**config.mk**
```make
export PLATFORM = ihp-sg13g2
export DESIGN_NAME = err_inject_seq
export DESIGN_NICKNAME = d
export VERILOG_FILES = /design/src/rtl/err_inject_seq.sv
export SDC_FILE = /design/constraint.sdc
export NUM_CORES = 1
export LEC_CHECK = 0
export ABC_AREA = 0
export BUFFER_PORTS_ARGS = -buffer_cell sg13g2_buf_2
export CAP_MARGIN = 5
export CORE_ASPECT_RATIO = 0.75
export CORE_MARGIN = 25
export CORE_UTILIZATION = 51
export DETAILED_ROUTE_END_ITERATION = 7
export PLACE_DENSITY = 0.78
export SYNTH_ARGS = -nofsm -noshare
export SYNTH_HDL_FRONTEND = slang
export SYNTH_SLANG_ARGS = --single-unit
export TNS_END_PERCENT = 5
```
**constraint.sdc**
```tcl
create_clock -name clk -period 1.16 [get_ports clk]
set_input_delay 0.058 -clock clk [delete_from_list [all_inputs] [get_ports clk]]
set_output_delay 0.058 -clock clk [all_outputs]
set_load 0.05 [all_outputs]
```
**src/rtl/err_inject_seq.sv**
```systemverilog
// err_inject_seq -- error-injection sequencer for a downstream splitter tree.
//
// A configuration (mask, delay, duration, mode) is accepted while idle.
// The sequencer waits 'delay' cycles, then drives err_en high with
// err_ctrl = mask for max(dur,1) cycles. After the window it either
// finishes (one-shot, and the reserved mode 3), re-arms (periodic) or holds
// the window forever (sticky). abort ends any active sequence with a
// one-cycle done pulse. rst returns to idle without a done pulse.
//
// Optional feature: define ERR_INJ_COUNT_EN to count injection windows on
// inj_count. The count saturates and clears on reset and on each accepted
// configuration. Without the macro inj_count is tied to zero.
//
// Ports:
//   clk, rst        clock, synchronous active-high reset
//   cfg_valid/ready configuration handshake (ready only while idle)
//   cfg_mask        sites to corrupt (CTRLW bits)
//   cfg_delay       wait before each window (CNTW bits)
//   cfg_dur         window length, 0 behaves as 1 (CNTW bits)
//   cfg_mode        0 one-shot, 1 periodic, 2 sticky, 3 as one-shot
//   abort           terminate active sequence (ignored while idle)
//   err_en/err_ctrl registered injection enable / site controls
//   busy            sequencer not idle
//   done            single-cycle completion/abort pulse
//   inj_count       injection windows entered
module err_inject_seq #(
   parameter int CTRLW = 4,
   parameter int CNTW  = 8
) (
   input  logic             clk,
   input  logic             rst,
   input  logic             cfg_valid,
   output logic             cfg_ready,
   input  logic [CTRLW-1:0] cfg_mask,
   input  logic [CNTW-1:0]  cfg_delay,
   input  logic [CNTW-1:0]  cfg_dur,
   input  logic [1:0]       cfg_mode,
   input  logic             abort,
   output logic             err_en,
   output logic [CTRLW-1:0] err_ctrl,
   output logic             busy,
   output logic             done,
   output logic [CNTW-1:0]  inj_count
);

   typedef enum logic [1:0] {IDLE, ARMED, INJECT} state_t;

   state_t           state, state_nx;
   logic [CTRLW-1:0] mask_q, mask_nx;
   logic [CNTW-1:0]  delay_q, delay_nx;
   logic [CNTW-1:0]  dur_q, dur_nx;
   logic [1:0]       mode_q, mode_nx;
   logic [CNTW-1:0]  cnt_q, cnt_nx;   // shared delay / duration counter
   logic             err_en_nx, done_nx;
   logic [CTRLW-1:0] err_ctrl_nx;
   logic [CNTW-1:0]  dur_m1;

   // Window length minus one, with dur=0 treated as a one-cycle window.
   assign dur_m1    = (dur_q == '0) ? '0 : dur_q - 1'b1;
   assign cfg_ready = (state == IDLE);
   assign busy      = (state != IDLE);

   always_ff @(posedge clk) begin
      if (rst) begin
         state    <= IDLE;
         mask_q   <= '0;
         delay_q  <= '0;
         dur_q    <= '0;
         mode_q   <= '0;
         cnt_q    <= '0;
         err_en   <= 1'b0;
         err_ctrl <= '0;
         done     <= 1'b0;
      end else begin
         state    <= state_nx;
         mask_q   <= mask_nx;
         delay_q  <= delay_nx;
         dur_q    <= dur_nx;
         mode_q   <= mode_nx;
         cnt_q    <= cnt_nx;
         err_en   <= err_en_nx;
         err_ctrl <= err_ctrl_nx;
         done     <= done_nx;
      end
   end

   // Outputs are computed for the next state so they appear registered in
   // the same cycle the state takes effect.
   always_comb begin
      state_nx    = state;
      mask_nx     = mask_q;
      delay_nx    = delay_q;
      dur_nx      = dur_q;
      mode_nx     = mode_q;
      cnt_nx      = cnt_q;
      err_en_nx   = 1'b0;
      err_ctrl_nx = '0;
      done_nx     = 1'b0;
      case (state)
         IDLE: begin
            // abort is ignored here, even together with cfg_valid
            if (cfg_valid) begin
               mask_nx  = cfg_mask;
               delay_nx = cfg_delay;
               dur_nx   = cfg_dur;
               mode_nx  = cfg_mode;
               cnt_nx   = cfg_delay;
               state_nx = ARMED;
            end
         end
         ARMED: begin
            if (abort) begin
               state_nx = IDLE;
               done_nx  = 1'b1;
            end else if (cnt_q == '0) begin
               state_nx    = INJECT;
               cnt_nx      = dur_m1;
               err_en_nx   = 1'b1;
               err_ctrl_nx = mask_q;
            end else begin
               cnt_nx = cnt_q - 1'b1;
            end
         end
         INJECT: begin
            if (abort) begin
               state_nx = IDLE;
               done_nx  = 1'b1;
            end else if (mode_q == 2'd2) begin
               err_en_nx   = 1'b1;
               err_ctrl_nx = mask_q;
            end else if (cnt_q == '0) begin
               if (mode_q == 2'd1) begin
                  state_nx = ARMED;
                  cnt_nx   = delay_q;
               end else begin
                  state_nx = IDLE;
                  done_nx  = 1'b1;
               end
            end else begin
               cnt_nx      = cnt_q - 1'b1;
               err_en_nx   = 1'b1;
               err_ctrl_nx = mask_q;
            end
         end
         default: state_nx = IDLE;
      endcase
   end

`ifdef ERR_INJ_COUNT_EN
   logic            inj_entry, cfg_accept;
   logic [CNTW-1:0] inj_cnt_q;

   assign cfg_accept = (state == IDLE) && cfg_valid;
   assign inj_entry  = (state == ARMED) && !abort && (cnt_q == '0);

   always_ff @(posedge clk) begin
      if (rst || cfg_accept)
         inj_cnt_q <= '0;
      else if (inj_entry && (inj_cnt_q != '1))
         inj_cnt_q <= inj_cnt_q + 1'b1;
   end

   assign inj_count = inj_cnt_q;
`else
   assign inj_count = '0;
`endif

endmodule
```
## Yosys cells after proc, flatten, opt, wreduce, memory -nomap -nowiden

Index checks and enable logic that the tools add are counted.

| storage, ports and cells | value |
|---|---|
| flip-flop bits (word level) | 38 |
| input port bits | 26 |
| output and inout port bits | 16 |
| word-level logic and storage cells | 66 |

| cells by class | value |
|---|---|
| add/sub/neg operators | 2 |
| equal/unequal tests | 12 |
| multiplexer cells | 35 |
| reduce and logical (&&, ||, !) cells | 8 |

Operators by type and width:

| operator | count |
|---|---|
| $mux W8 | 8 |
| $pmux W8 S3 | 1 |
| $mux W4 | 5 |
| $logic_not A8 Y1 | 2 |
| $sub A8 B1 Y8 const B | 2 |
| $mux W2 | 6 |
| $ne A3 B3 Y1 const B | 4 |
| $mux W1 | 11 |
| $ne A2 B2 Y1 const B | 4 |
| $pmux W4 S2 | 1 |
| $pmux W2 S3 | 1 |
| $reduce_and A6 Y1 | 1 |
| $eq A2 B1 Y1 const B | 2 |
| $eq A2 B2 Y1 const B | 2 |
| $pmux W1 S2 | 2 |
| $reduce_and A4 Y1 | 1 |
| $reduce_bool A3 Y1 | 1 |
| $logic_not A2 Y1 | 1 |
| $reduce_and A2 Y1 | 1 |
| $reduce_bool A2 Y1 | 1 |

## Longest topological paths before layout

Gate-level depths: netlist of the first run.

| logic depth | value |
|---|---|
| depth after elaboration | 6 |
| gate-level depth with buffers | 7 |
| gate-level depth less buffers | 5 |

## Worst setup path after synthesis of the first run

No wires, ideal clock.

| path | value |
|---|---|
| path kind | register -> register |
| from | register state[0] |
| to | register cnt_q[7] |
| setup time | 0.126 ns |
| data arrival time | 1.118 ns |
| required time | 1.034 ns |
| setup slack | -0.084 ns |
| cell stages (with the launch flop) | 8 |
| buffers on the path | 2 |
| period minus slack after synthesis | 1.244 ns |
| cells stage by stage | dfrbpq_1 -> buf_1 -> nor2_2 -> a22oi_1 -> a21o_1 -> buf_4 -> o21ai_1 -> a21oi_1 |

| between the ends | value |
|---|---|
| cells in the longest elaborated chain, start to end | 3 |
| elaborated cells on any way between the ends | 11 |
| those cells by class | eq/ne (7); mux (1); reduce/logical (3) |

RTL lines:

| element | line | source |
|---|---|---|
| start, declared | 48 | `state_t state, state_nx;` |
| start signal, assigned | 75 | `state <= state_nx;` |
| $logic_not A2 Y1 (*) | - |  |
| named net cfg_ready | 33 | `output logic cfg_ready,` |
| $ne A2 B2 Y1 (no line) or $reduce_bool A3 Y1 (tied branches) | - |  |
| $reduce_and A6 Y1 (no line) | - |  |
| end signal, assigned | 80 | `cnt_q <= cnt_nx;` |
| end, declared | 53 | `logic [CNTW-1:0] cnt_q, cnt_nx;` |

The timed path passes the listed nets; every way through them passes the cells marked *.
A chain may end at the register's enable or synchronous reset.

## Final worst setup path of the first run

| path | value |
|---|---|
| from | register state[1] |
| to | register cnt_q[1] |

| between the ends | value |
|---|---|
| cells in the longest elaborated chain, start to end | 3 |
| elaborated cells on any way between the ends | 11 |
| those cells by class | eq/ne (7); mux (1); reduce/logical (3) |

RTL lines:

| element | line | source |
|---|---|---|
| $eq A2 B2 Y1 (tied with other cells) | 99 | `case (state)` |
| $ne A3 B3 Y1 (no line) (tied with other cells) | - |  |
| $reduce_and A6 Y1 (no line) | - |  |

Several ways; a longest one is shown, not always the timed one.

==> flow_summary_export.csv, run 1 <==
group,metric,value,unit
timing,hold_viol,0,
timing,tightest_slew,250,ps
worst_setup_path,required,1220,ps
timing,slew_headroom,0.900,
cts,root_buffer,"buf_4",
floorplan,initial_core_util,0.539,
routing,drt_iter0_markers,124,
timing,rsz0062_at_grt,"yes",
grt,grt_pass1_vias,2330,
routing,ant_nets,0,
synthesis,synth_commonest_cells,"nand2_1 (52), dfrbpq_1 (38), a21oi_1 (34)",
power,peakVddDrop,0.00878,V
routing,wl_per_cell,21.9,um
routing,wl_metal4,362,um
grt,grt_max_degree,9,
cts,cts.path.max_buffers,2,
final_layout,syn_to_final_growth,35.6,%
grt,use_metal2,0.159,
floorplan,core-area,7200,sq um
floorplan,fp-row-count,19,
timing,setup_slack,-45.8,ps
worst_setup_path,cpMostUsedCell,"a221oi_1",
synthesis,yosysMostFrequentCell,"nand2_1",
worst_setup_path,cp.arrival,1270,ps
routing,wl_metal2,4510,um
placed_design,hpwl,6840,um
worst_setup_path,path_buf_inv,2,
synthesis,yosys_warnings,1,
timing,drv_fanout,0,
synthesis,syn_area_per_cell,14.8,sq um
outcome,violations,"negative setup slack",
cts,clk_pin_slew_worst_paths,50,ps
worst_setup_path,path_cells,"buf_1, nand2b_2, buf_2, a221oi_1, nor2_1, a221oi_1",
cts,numCtsBuffers,9,
grt,use_metal4,0.00313,
timing,setup_viol,5,
floorplan,ios,42,
synthesis,yosysSeqAreaShare,0.479,
timing,finalClockSkew,8.39,ps
grt,grt_most_used_layer,"Metal2",
worst_setup_path,path_class,"flip-flop to flip-flop",
synthesis,synth_area_leaders,"dfrbpq_1 (48%), nand2_1 (9.7%), a21oi_1 (7.9%)",
flow_run,drv_cap,0,
worst_setup_path,path_delay_family,"compound AO/OA/AOI/OAI gates",
grt,grt_use_metal3,0.106,
floorplan,die_y,126,um
final_layout,diodes,0,
final_layout,drive_gt1_frac,0.191,
worst_setup_path,worstSetupStartpointType,"flip-flop",
worst_setup_path,endpoint_kind,"flip-flop",
synthesis,synth_flop_cell,"dfrbpq_1",
timing,finalMaxSlewViolations,0,
floorplan,fp.dieW,151,um
synthesis,syn_inst,263,
floorplan,tapCellCount,0,
outcome,status,"finished with violations",
timing,fin_crit,1210,ps
cts,clock_sinks,38,
worst_setup_path,critical_path.max_stage_delay,220,ps
cts,clk_latency,230,ps
synthesis,yosysTopAreaCell,"dfrbpq_1",
worst_setup_path,cp_max_fo,4,
final_layout,num-nets-final,419,
placed_design,io_buffers,33,
routing,via_per_inst,5.51,
placed_design,gp_congestion,0.465,
worst_setup_path,cp_slowest_cell,"a221oi_1",
power,power_density,621,nW/um^2
hold_path,hp-class,"primary input to flip-flop",
routing,metal3_length,3840,um
routing,wl,8720,um
timing,fmax,0.829,GHz
synthesis,synthesis.area,3890,sq um
synthesis,synth_top_area_share,0.479,
cts,cts_max_level,3,
synthesis,synth.distinct_cells,30,
floorplan,dieArea,18900,sq um
power,p_leak,0.154,uW
cts,tritoncts,"done",
final_layout,finish.utilization,0.731,
routing,drt_pass1_iterations,4,
routing,num_vias,2194,
timing,post-route-period-util,1.04,
grt,grt_usage,0.0658,
placed_design,pre_cts_slack,-116,ps
routing,drc,0,
grt,antenna_found_initial,0,
grt,grt_pass1_wl,14000,um
synthesis,ys_ff_latch,38,
grt,global_route.overflow_total,0,
worst min-delay path, cell delays in order:
cell and delay (ps):
buf_2 60, nand2_1 30, a21oi_1 50
metal layers:
layer,part of all wire,vias up
Metal1,-,1155
Metal2,0.52,974
Metal3,0.44,63
Metal4,0.041,2
Metal5,0.00069,-
cell usage in the layout (no fill, tap or decap), types with 7 or more instances in the layout:
cell type	count
a21oi_1	33
a221oi_1	9
a22oi_1	7
buf_1	37
buf_2	44
buf_4	11
dfrbpq_1	34
dlygate4sd3_1	15
inv_1	12
nand2_1	51
nand2b_1	10
nand3_1	9
nor2_1	8
nor3_1	7
o21ai_1	19
tiehi	38
tielo	8
cell type report:
cell class / count / area [sq um]
clock inverter: 2 / 10.9
clock buffer: 14 / 167
inverter: 10 / 54.4
fill: 323 / 1940
sequential: 38 / 1870
timing repair buffer: 97 / 1000
multi-input combinational: 191 / 1830
tie: 46 / 334
cells by family (layout without fill, tap and decap cells):
family,Yosys count,count (layout),share of synthesized area
compound gates,71,71,0.183
other cells,2,46,0.00374
simple gates,114,114,0.254
buf+inv,32,123,0.0574
flops,38,38,0.479
xor+xnor,6,6,0.0224
report_power, final:
part / internal [uW] / switching (uW)
clock: 338 / 312
combinational: 294 / 398
sequential: 1890 / 39.1
total: 2520 / 749
sequential cells by signal, summed over array words and instances, names as in the netlist:
| signal | flops |
|---|---|
| delay_q | 8 |
| mask_q | 4 |
| dur_q | 8 |
| err_ctrl | 4 |
| err_en | 1 |
| done | 1 |
| mode_q | 2 |
| cnt_q | 8 |
| state | 2 |
repair_timing:
action	in CTS	in global routing
hold endpoints to repair	13	2
setup endpoints to repair	33	34
pin swaps	5	12
hold buffers	13	2
resized for setup	5	16
setup buffers	5	3
final timing paths:
check | from | end | slack, ps | cells past startpoint
worst max-delay path | state[1]$_SDFFE_PP0P_ | cnt_q[1]$_SDFFE_PP0P_ | -50 | 6
worst min-delay path | cfg_dur[1] | dur_q[1]$_SDFFE_PP0P_ | 20 | 3
worst max register to register | state[1]$_SDFFE_PP0P_ | cnt_q[1]$_SDFFE_PP0P_ | -50 | 6
worst min register to register | mask_q[1]$_SDFFE_PP0P_ | err_ctrl[1]$_SDFF_PP0_ | 270 | 1
metrics by stage:
stage	cell area, sq um	power (uW)	cells	hold slack [ps]	setup TNS (ps)
floorplan	4240	2350	307	164	-97.4
global placement	4690	2520	360	228	-130
detailed placement	4690	2540	360	231	-794
CTS	5150	3230	394	0.156	-304
global route	5270	3430	398	2.95	-782
finish	5270	3270	398	16.1	-136
No activity file was read; power rests on OpenSTA's default activity.
==> run 2, diff against run 1 <==
--- a/config.mk
+++ b/config.mk
@@ -8,11 +8,13 @@
 export ABC_AREA = 0
 export BUFFER_PORTS_ARGS = -buffer_cell sg13g2_buf_2
 export CAP_MARGIN = 5
+export CELL_PAD_IN_SITES_DETAIL_PLACEMENT = 1
+export CELL_PAD_IN_SITES_GLOBAL_PLACEMENT = 2
 export CORE_ASPECT_RATIO = 0.75
 export CORE_MARGIN = 25
-export CORE_UTILIZATION = 51
+export CORE_UTILIZATION = 32
 export DETAILED_ROUTE_END_ITERATION = 7
-export PLACE_DENSITY = 0.78
+export PLACE_DENSITY_LB_ADDON = 0.1
 export SYNTH_ARGS = -nofsm -noshare
 export SYNTH_HDL_FRONTEND = slang
 export SYNTH_SLANG_ARGS = --single-unit
==> run 2 against run 1 <==
The flow still finishes with violations (negative setup slack); hold slack better by 10 ps; worst setup slack worse by 41 ps; count of clock-buffer cells in the layout unchanged; critical endpoint unchanged; largest cell class unchanged; largest power group unchanged.
==> flow_summary_export.csv, run 2 (synthesized netlist as in run 1, its figures left out) <==
group,metric,value,unit
routing,wl,9880,um
grt,grt_max_degree,9,
floorplan,dieArea,25800,sq um
placed_design,io_buffers,33,
worst_setup_path,required,1260,ps
power,power_frac_clock,0.203,
timing,finalClockSkew,6.96,ps
timing,tightest_slew,258,ps
worst_setup_path,worstSetupStartpointType,"flip-flop",
grt,global_route.overflow_total,0,
power,power.internal,2530,uW
final_layout,multi_input_area,1850,sq um
outcome,status,"finished with violations",
floorplan,initial_core_util,0.338,
hold_path,hp-class,"primary input to flip-flop",
cts,tritoncts,"done",
timing,setup_viol,14,
floorplan,fp.dieW,177,um
cts,clk_pin_slew_worst_paths,50,ps
worst_setup_path,cp.arrival,1340,ps
timing,slew_headroom,0.897,
power,switching_share,0.235,
timing,tns,-690,ps
timing,finalMaxSlewViolations,0,
cts,root_buffer,"buf_4",
final_layout,num-nets-final,432,
final_layout,layout.cells.most_common,"nand2_1",
routing,ant_nets,0,
worst_setup_path,path_cells,"nor4_2, buf_2, nand3_1, buf_4, nor2_2, a21oi_1, a221oi_1",
timing,fmax,0.802,GHz
floorplan,ios,42,
timing,fin_crit,1250,ps
routing,drc,0,
cts,clock_sinks,38,
routing,wl_per_cell,24.0,um
routing,num_vias,2138,
floorplan,fp-row-count,24,
placed_design,gp_congestion,0.489,
power,p_leak,0.367,uW
grt,grt_usage,0.0542,
placed_design,dpl_cell_area,4740,sq um
cts,numCtsBuffers,9,
power,total_power,3310,uW
floorplan,tapCellCount,0,
placed_design,hpwl,7800,um
final_layout,drive_gt1_frac,0.192,
final_layout,layout_common_cells,"nand2_1 (50), buf_2 (45), buf_1 (43)",
grt,grt_pass1_wl,15600,um
worst_setup_path,cp_max_fo,5,
final_layout,top_regs,"cnt_q: 8 flops, delay_q: 8 flops, dur_q: 8 flops",
final_layout,finish.utilization,0.470,
worst_setup_path,path_class,"flip-flop to flip-flop",
worst_setup_path,endpoint_kind,"flip-flop",
grt,grt_pass1_vias,2402,
routing,drt_iter0_markers,112,
grt,antenna_found_initial,0,
worst_setup_path,critical_path.max_stage_delay,190,ps
timing,drv_fanout,0,
routing,drt_pass1_iterations,3,
cts,clk_latency,240,ps
power,p_sw,779,uW
final_layout,diodes,0,
timing,hold_viol,0,
flow_run,drv_cap,0,
power,p_comb_frac,0.216,
timing,rsz0062_at_grt,"yes",
timing,setup_slack,-86.4,ps
final_layout,syn_to_final_growth,39.1,%
floorplan,core-area,11500,sq um
final_layout,final_area,5410,sq um
final_layout,fill_cells,843,
power,sequentialPowerShare,0.581,
power,peakVddDrop,0.00426,V
timing,post-route-period-util,1.07,
outcome,violations,"negative setup slack",
final_layout,seqCellArea,1870,sq um
power,power_density,612,nW/um^2
floorplan,die_y,145,um
cts,cts.path.max_buffers,2,
routing,via_per_inst,5.20,
cts,cts_max_level,3,
worst_setup_path,cp_slowest_cell,"dfrbpq_2",
==> run 2: cell count changes in the layout (fill, tap and decap cells not counted), moves of 2 or more <==
cell	before	now
dlygate4sd3_1	15	22
buf_4	11	13
buf_1	37	43
a21oi_1	33	31
buf_8	4	1
a21oi_2	1	3
==> run 2: power groups by stage <==
stage / combinational [uW] / clock [uW] / sequential, uW
2_1_floorplan: 388 / 0 / 1960
3_3_place_gp: 614 / 0 / 1950
3_5_place_dp: 620 / 0 / 1950
4_1_cts: 695 / 700 / 1920
5_1_grt: 796 / 765 / 1930
6_report: 714 / 671 / 1920
==> run 2: area by class of cell <==
cell class              count  share of cell area
flip-flops and latches     38               0.346
multi-input cells         191               0.341
repair buffers            110               0.208
tie cells                  46              0.0618
clock buffers              14              0.0309
inverters                  10              0.0101
clock inverters             2             0.00201
==> run 2: per-stage QoR <==
stage	setup WS, ps	hold slack [ps]	std cells
2_1_floorplan	-19.4	164	307
3_3_place_gp	-76.8	229	366
3_5_place_dp	-113	234	366
4_1_cts	-47.6	1.89	409
5_1_grt	-183	10.8	411
6_report	-86.4	26.1	411
==> run 2: path summary, 6_finish.rpt <==
check / start / to / slack [ps] / cells past startpoint
worst max register to register: cnt_q[5]$_SDFFE_PP0P_ / cnt_q[1]$_SDFFE_PP0P_ / -90 / 7
worst min-delay path: cfg_delay[7] / delay_q[7]$_SDFFE_PP0P_ / 30 / 3
worst max-delay path: cnt_q[5]$_SDFFE_PP0P_ / cnt_q[1]$_SDFFE_PP0P_ / -90 / 7
worst min register to register: mask_q[1]$_SDFFE_PP0P_ / err_ctrl[1]$_SDFF_PP0_ / 270 / 1
==> run 2: worst max-delay path: cells and delay by family (launching register included) <==
family          cells  cell delay [ps]
compound gates      2              250
buf+inv             2              260
flops               1              190
simple gates        3              410
==> run 2: repair_timing <==
item	in CTS	in global routing
pin swaps	8	6
gates resized for setup	9	7
setup buffers	6	1
hold endpoints to repair	22	1
hold buffers	21	1
setup endpoints to repair	16	26
==> run 2: layer usage <==
metal | wire length, um | share of wire | track usage | vias up
Metal5 | 0 | 0 | 0 | -
Metal4 | 45 | 0.0046 | 0 | 0
Metal3 | 4710 | 0.48 | 0.0941 | 12
Metal2 | 5130 | 0.52 | 0.126 | 946
Metal1 | - | - | - | 1180
==> run 3, diff against run 2 <==
--- a/config.mk
+++ b/config.mk
@@ -11,7 +11,7 @@
 export CELL_PAD_IN_SITES_DETAIL_PLACEMENT = 1
 export CELL_PAD_IN_SITES_GLOBAL_PLACEMENT = 2
 export CORE_ASPECT_RATIO = 0.75
-export CORE_MARGIN = 25
+export CORE_MARGIN = 20
 export CORE_UTILIZATION = 32
 export DETAILED_ROUTE_END_ITERATION = 7
 export PLACE_DENSITY_LB_ADDON = 0.1
==> run 3 against run 2 <==
The flow still finishes with violations (negative setup slack); hold slack got worse by 12 ps; final area rose by 0.23%; critical path type unchanged; via count barely moved; die area fell by 12%; sequential power barely moved; wire length fell by 4.3%; worst setup slack got worse by 29 ps; utilization rose by 0.11 points; count of clock-buffer cells in the layout did not move; highest routed layer unchanged.
==> flow_summary_export.csv, run 3 (synthesized netlist as in run 1, its figures left out) <==
group,metric,value,unit
outcome,status,"finished with violations",
outcome,violations,"negative setup slack",
timing,fmax,0.784,GHz
routing,num_vias,2136,
routing,ant_nets,0,
timing,setup_viol,14,
timing,tns,-1310,ps
cts,clk_pin_slew_worst_paths,40,ps
final_layout,final_area,5420,sq um
grt,grt_use_metal3,0.100,
cts,tritoncts,"done",
timing,hold_viol,0,
worst_setup_path,endpoint_kind,"flip-flop",
cts,clk_latency,230,ps
floorplan,dieArea,22700,sq um
worst_setup_path,worstSetupStartpointType,"flip-flop",
power,power_density,609,nW/um^2
routing,via_per_inst,5.16,
floorplan,tapCellCount,0,
power,p_sw,761,uW
power,power.internal,2540,uW
grt,grt_max_degree,9,
final_layout,drive_gt1_frac,0.184,
flow_run,drv_cap,0,
placed_design,gp_congestion,0.495,
power,p_leak,0.366,uW
cts,root_buffer,"buf_4",
timing,slew_headroom,0.905,
routing,drt_pass1_iterations,4,
grt,use_metal4,0,
worst_setup_path,cp.arrival,1380,ps
cts,numCtsBuffers,9,
final_layout,syn_to_final_growth,39.4,%
timing,setup_slack,-116,ps
timing,tightest_slew,238,ps
final_layout,top_regs,"cnt_q: 8 flops, delay_q: 8 flops, dur_q: 8 flops",
routing,drt_iter0_markers,52,
floorplan,core-area,11500,sq um
timing,finalClockSkew,6.86,ps
placed_design,dpl_cell_area,4800,sq um
floorplan,die_y,135,um
grt,grt_pass1_wl,14800,um
grt,global_route.overflow_total,0,
floorplan,fp-row-count,24,
power,switching_share,0.231,
cts,cts.path.max_buffers,2,
placed_design,io_buffers,33,
worst_setup_path,required,1260,ps
final_layout,diodes,0,
floorplan,fp.dieW,167,um
routing,wl,9450,um
timing,rsz0062_at_grt,"yes",
timing,finalMaxSlewViolations,0,
timing,drv_fanout,0,
floorplan,ios,42,
grt,grt_most_used_layer,"Metal2",
final_layout,num-nets-final,435,
power,peakVddDrop,0.00926,V
floorplan,initial_core_util,0.338,
placed_design,hpwl,7530,um
grt,grt_usage,0.0580,
final_layout,layout_common_cells,"nand2_1 (50), buf_1 (50), buf_2 (42)",
power,p_comb_frac,0.216,
routing,wl_per_cell,22.8,um
worst_setup_path,rrSetupSlack,-120,ps
timing,fin_crit,1280,ps
power,power_frac_clock,0.200,
final_layout,final_cells,414,
timing,post-route-period-util,1.10,
worst_setup_path,cp_max_fo,5,
placed_design,place_inst,372,
power,sequentialPowerShare,0.584,
grt,antenna_found_initial,0,
grt,use_metal2,0.137,
cts,clock_sinks,38,
hold_path,hp-class,"primary input to flip-flop",
grt,grt_pass1_vias,2370,
routing,drc,0,
power,total_power,3300,uW
worst_setup_path,path_class,"flip-flop to flip-flop",
cts,cts_max_level,3,
run 3: cell count changes in the layout (fill, tap and decap cells not counted), moves of 2 or more:
cell / previous run / this run
dfrbpq_1: 34 / 32
buf_1: 43 / 50
dfrbpq_2: 4 / 6
dlygate4sd3_1: 22 / 19
buf_2: 45 / 42
buf_8: 1 / 4
run 3: power by group through the flow:
stage	Clock [uW]	Sequential [uW]	Combinational [uW]
3_3_place_gp	0	1940	625
4_1_cts	688	1920	689
6_report	660	1930	712
5_1_grt	748	1930	793
3_5_place_dp	0	1950	631
2_1_floorplan	0	1960	388
run 3: cell type report:
class / instances / area, sq um
Timing Repair Buffer: 113 / 1160
Tie cell: 46 / 334
Fill cell: 840 / 6080
Sequential cell: 38 / 1870
Clock buffer: 14 / 167
Multi-Input combinational cell: 191 / 1820
Inverter: 10 / 54.4
Clock inverter: 2 / 10.9
run 3: final timing paths:
| kind | startpoint | endpoint | cells after the start |
|---|---|---|---|
| setup / recovery | cnt_q[1]$_SDFFE_PP0P_ | cnt_q[3]$_SDFFE_PP0P_ | 8 |
| hold / removal | cfg_mode[1] | mode_q[1]$_SDFFE_PP0P_ | 3 |
| setup reg to reg | cnt_q[1]$_SDFFE_PP0P_ | cnt_q[3]$_SDFFE_PP0P_ | 8 |
| hold reg to reg | mask_q[1]$_SDFFE_PP0P_ | err_ctrl[1]$_SDFF_PP0_ | 1 |
run 3: repair_timing:
| item | CTS | global route |
|---|---|---|
| endpoints found under the setup margin | 17 | 34 |
| gates cloned | 0 | 0 |
| hold endpoints to repair | 17 | 2 |
| setup buffers | 5 | 3 |
| resized for setup | 9 | 8 |
| hold buffers | 17 | 2 |
| pin swaps | 9 | 8 |
run 3: layer usage:
layer	part of all wire	wire length, um
Metal5	0	0
Metal4	0.014	131
Metal3	0.48	4500
Metal2	0.51	4830
run 3: per-stage QoR:
| step | setup WS (ps) | utilization | hold WS, ps |
|---|---|---|---|
| 4_1_cts | -79.3 | 0.463 | 0.0426 |
| 6_report | -116 | 0.471 | 13.9 |
| 3_3_place_gp | -82.0 | 0.417 | 229 |
| 5_1_grt | -208 | 0.471 | 2.72 |
| 3_5_place_dp | -94.2 | 0.417 | 233 |
| 2_1_floorplan | -19.4 | - | 164 |
run 3: critical path: stages (launching register included):
cell and delay [ps]:
dfrbpq_2 190, nor4_2 240, buf_1 130, buf_1 70, buf_2 80, and2_1 90, a221oi_1 50, nor4_1 210
nor3_1 80
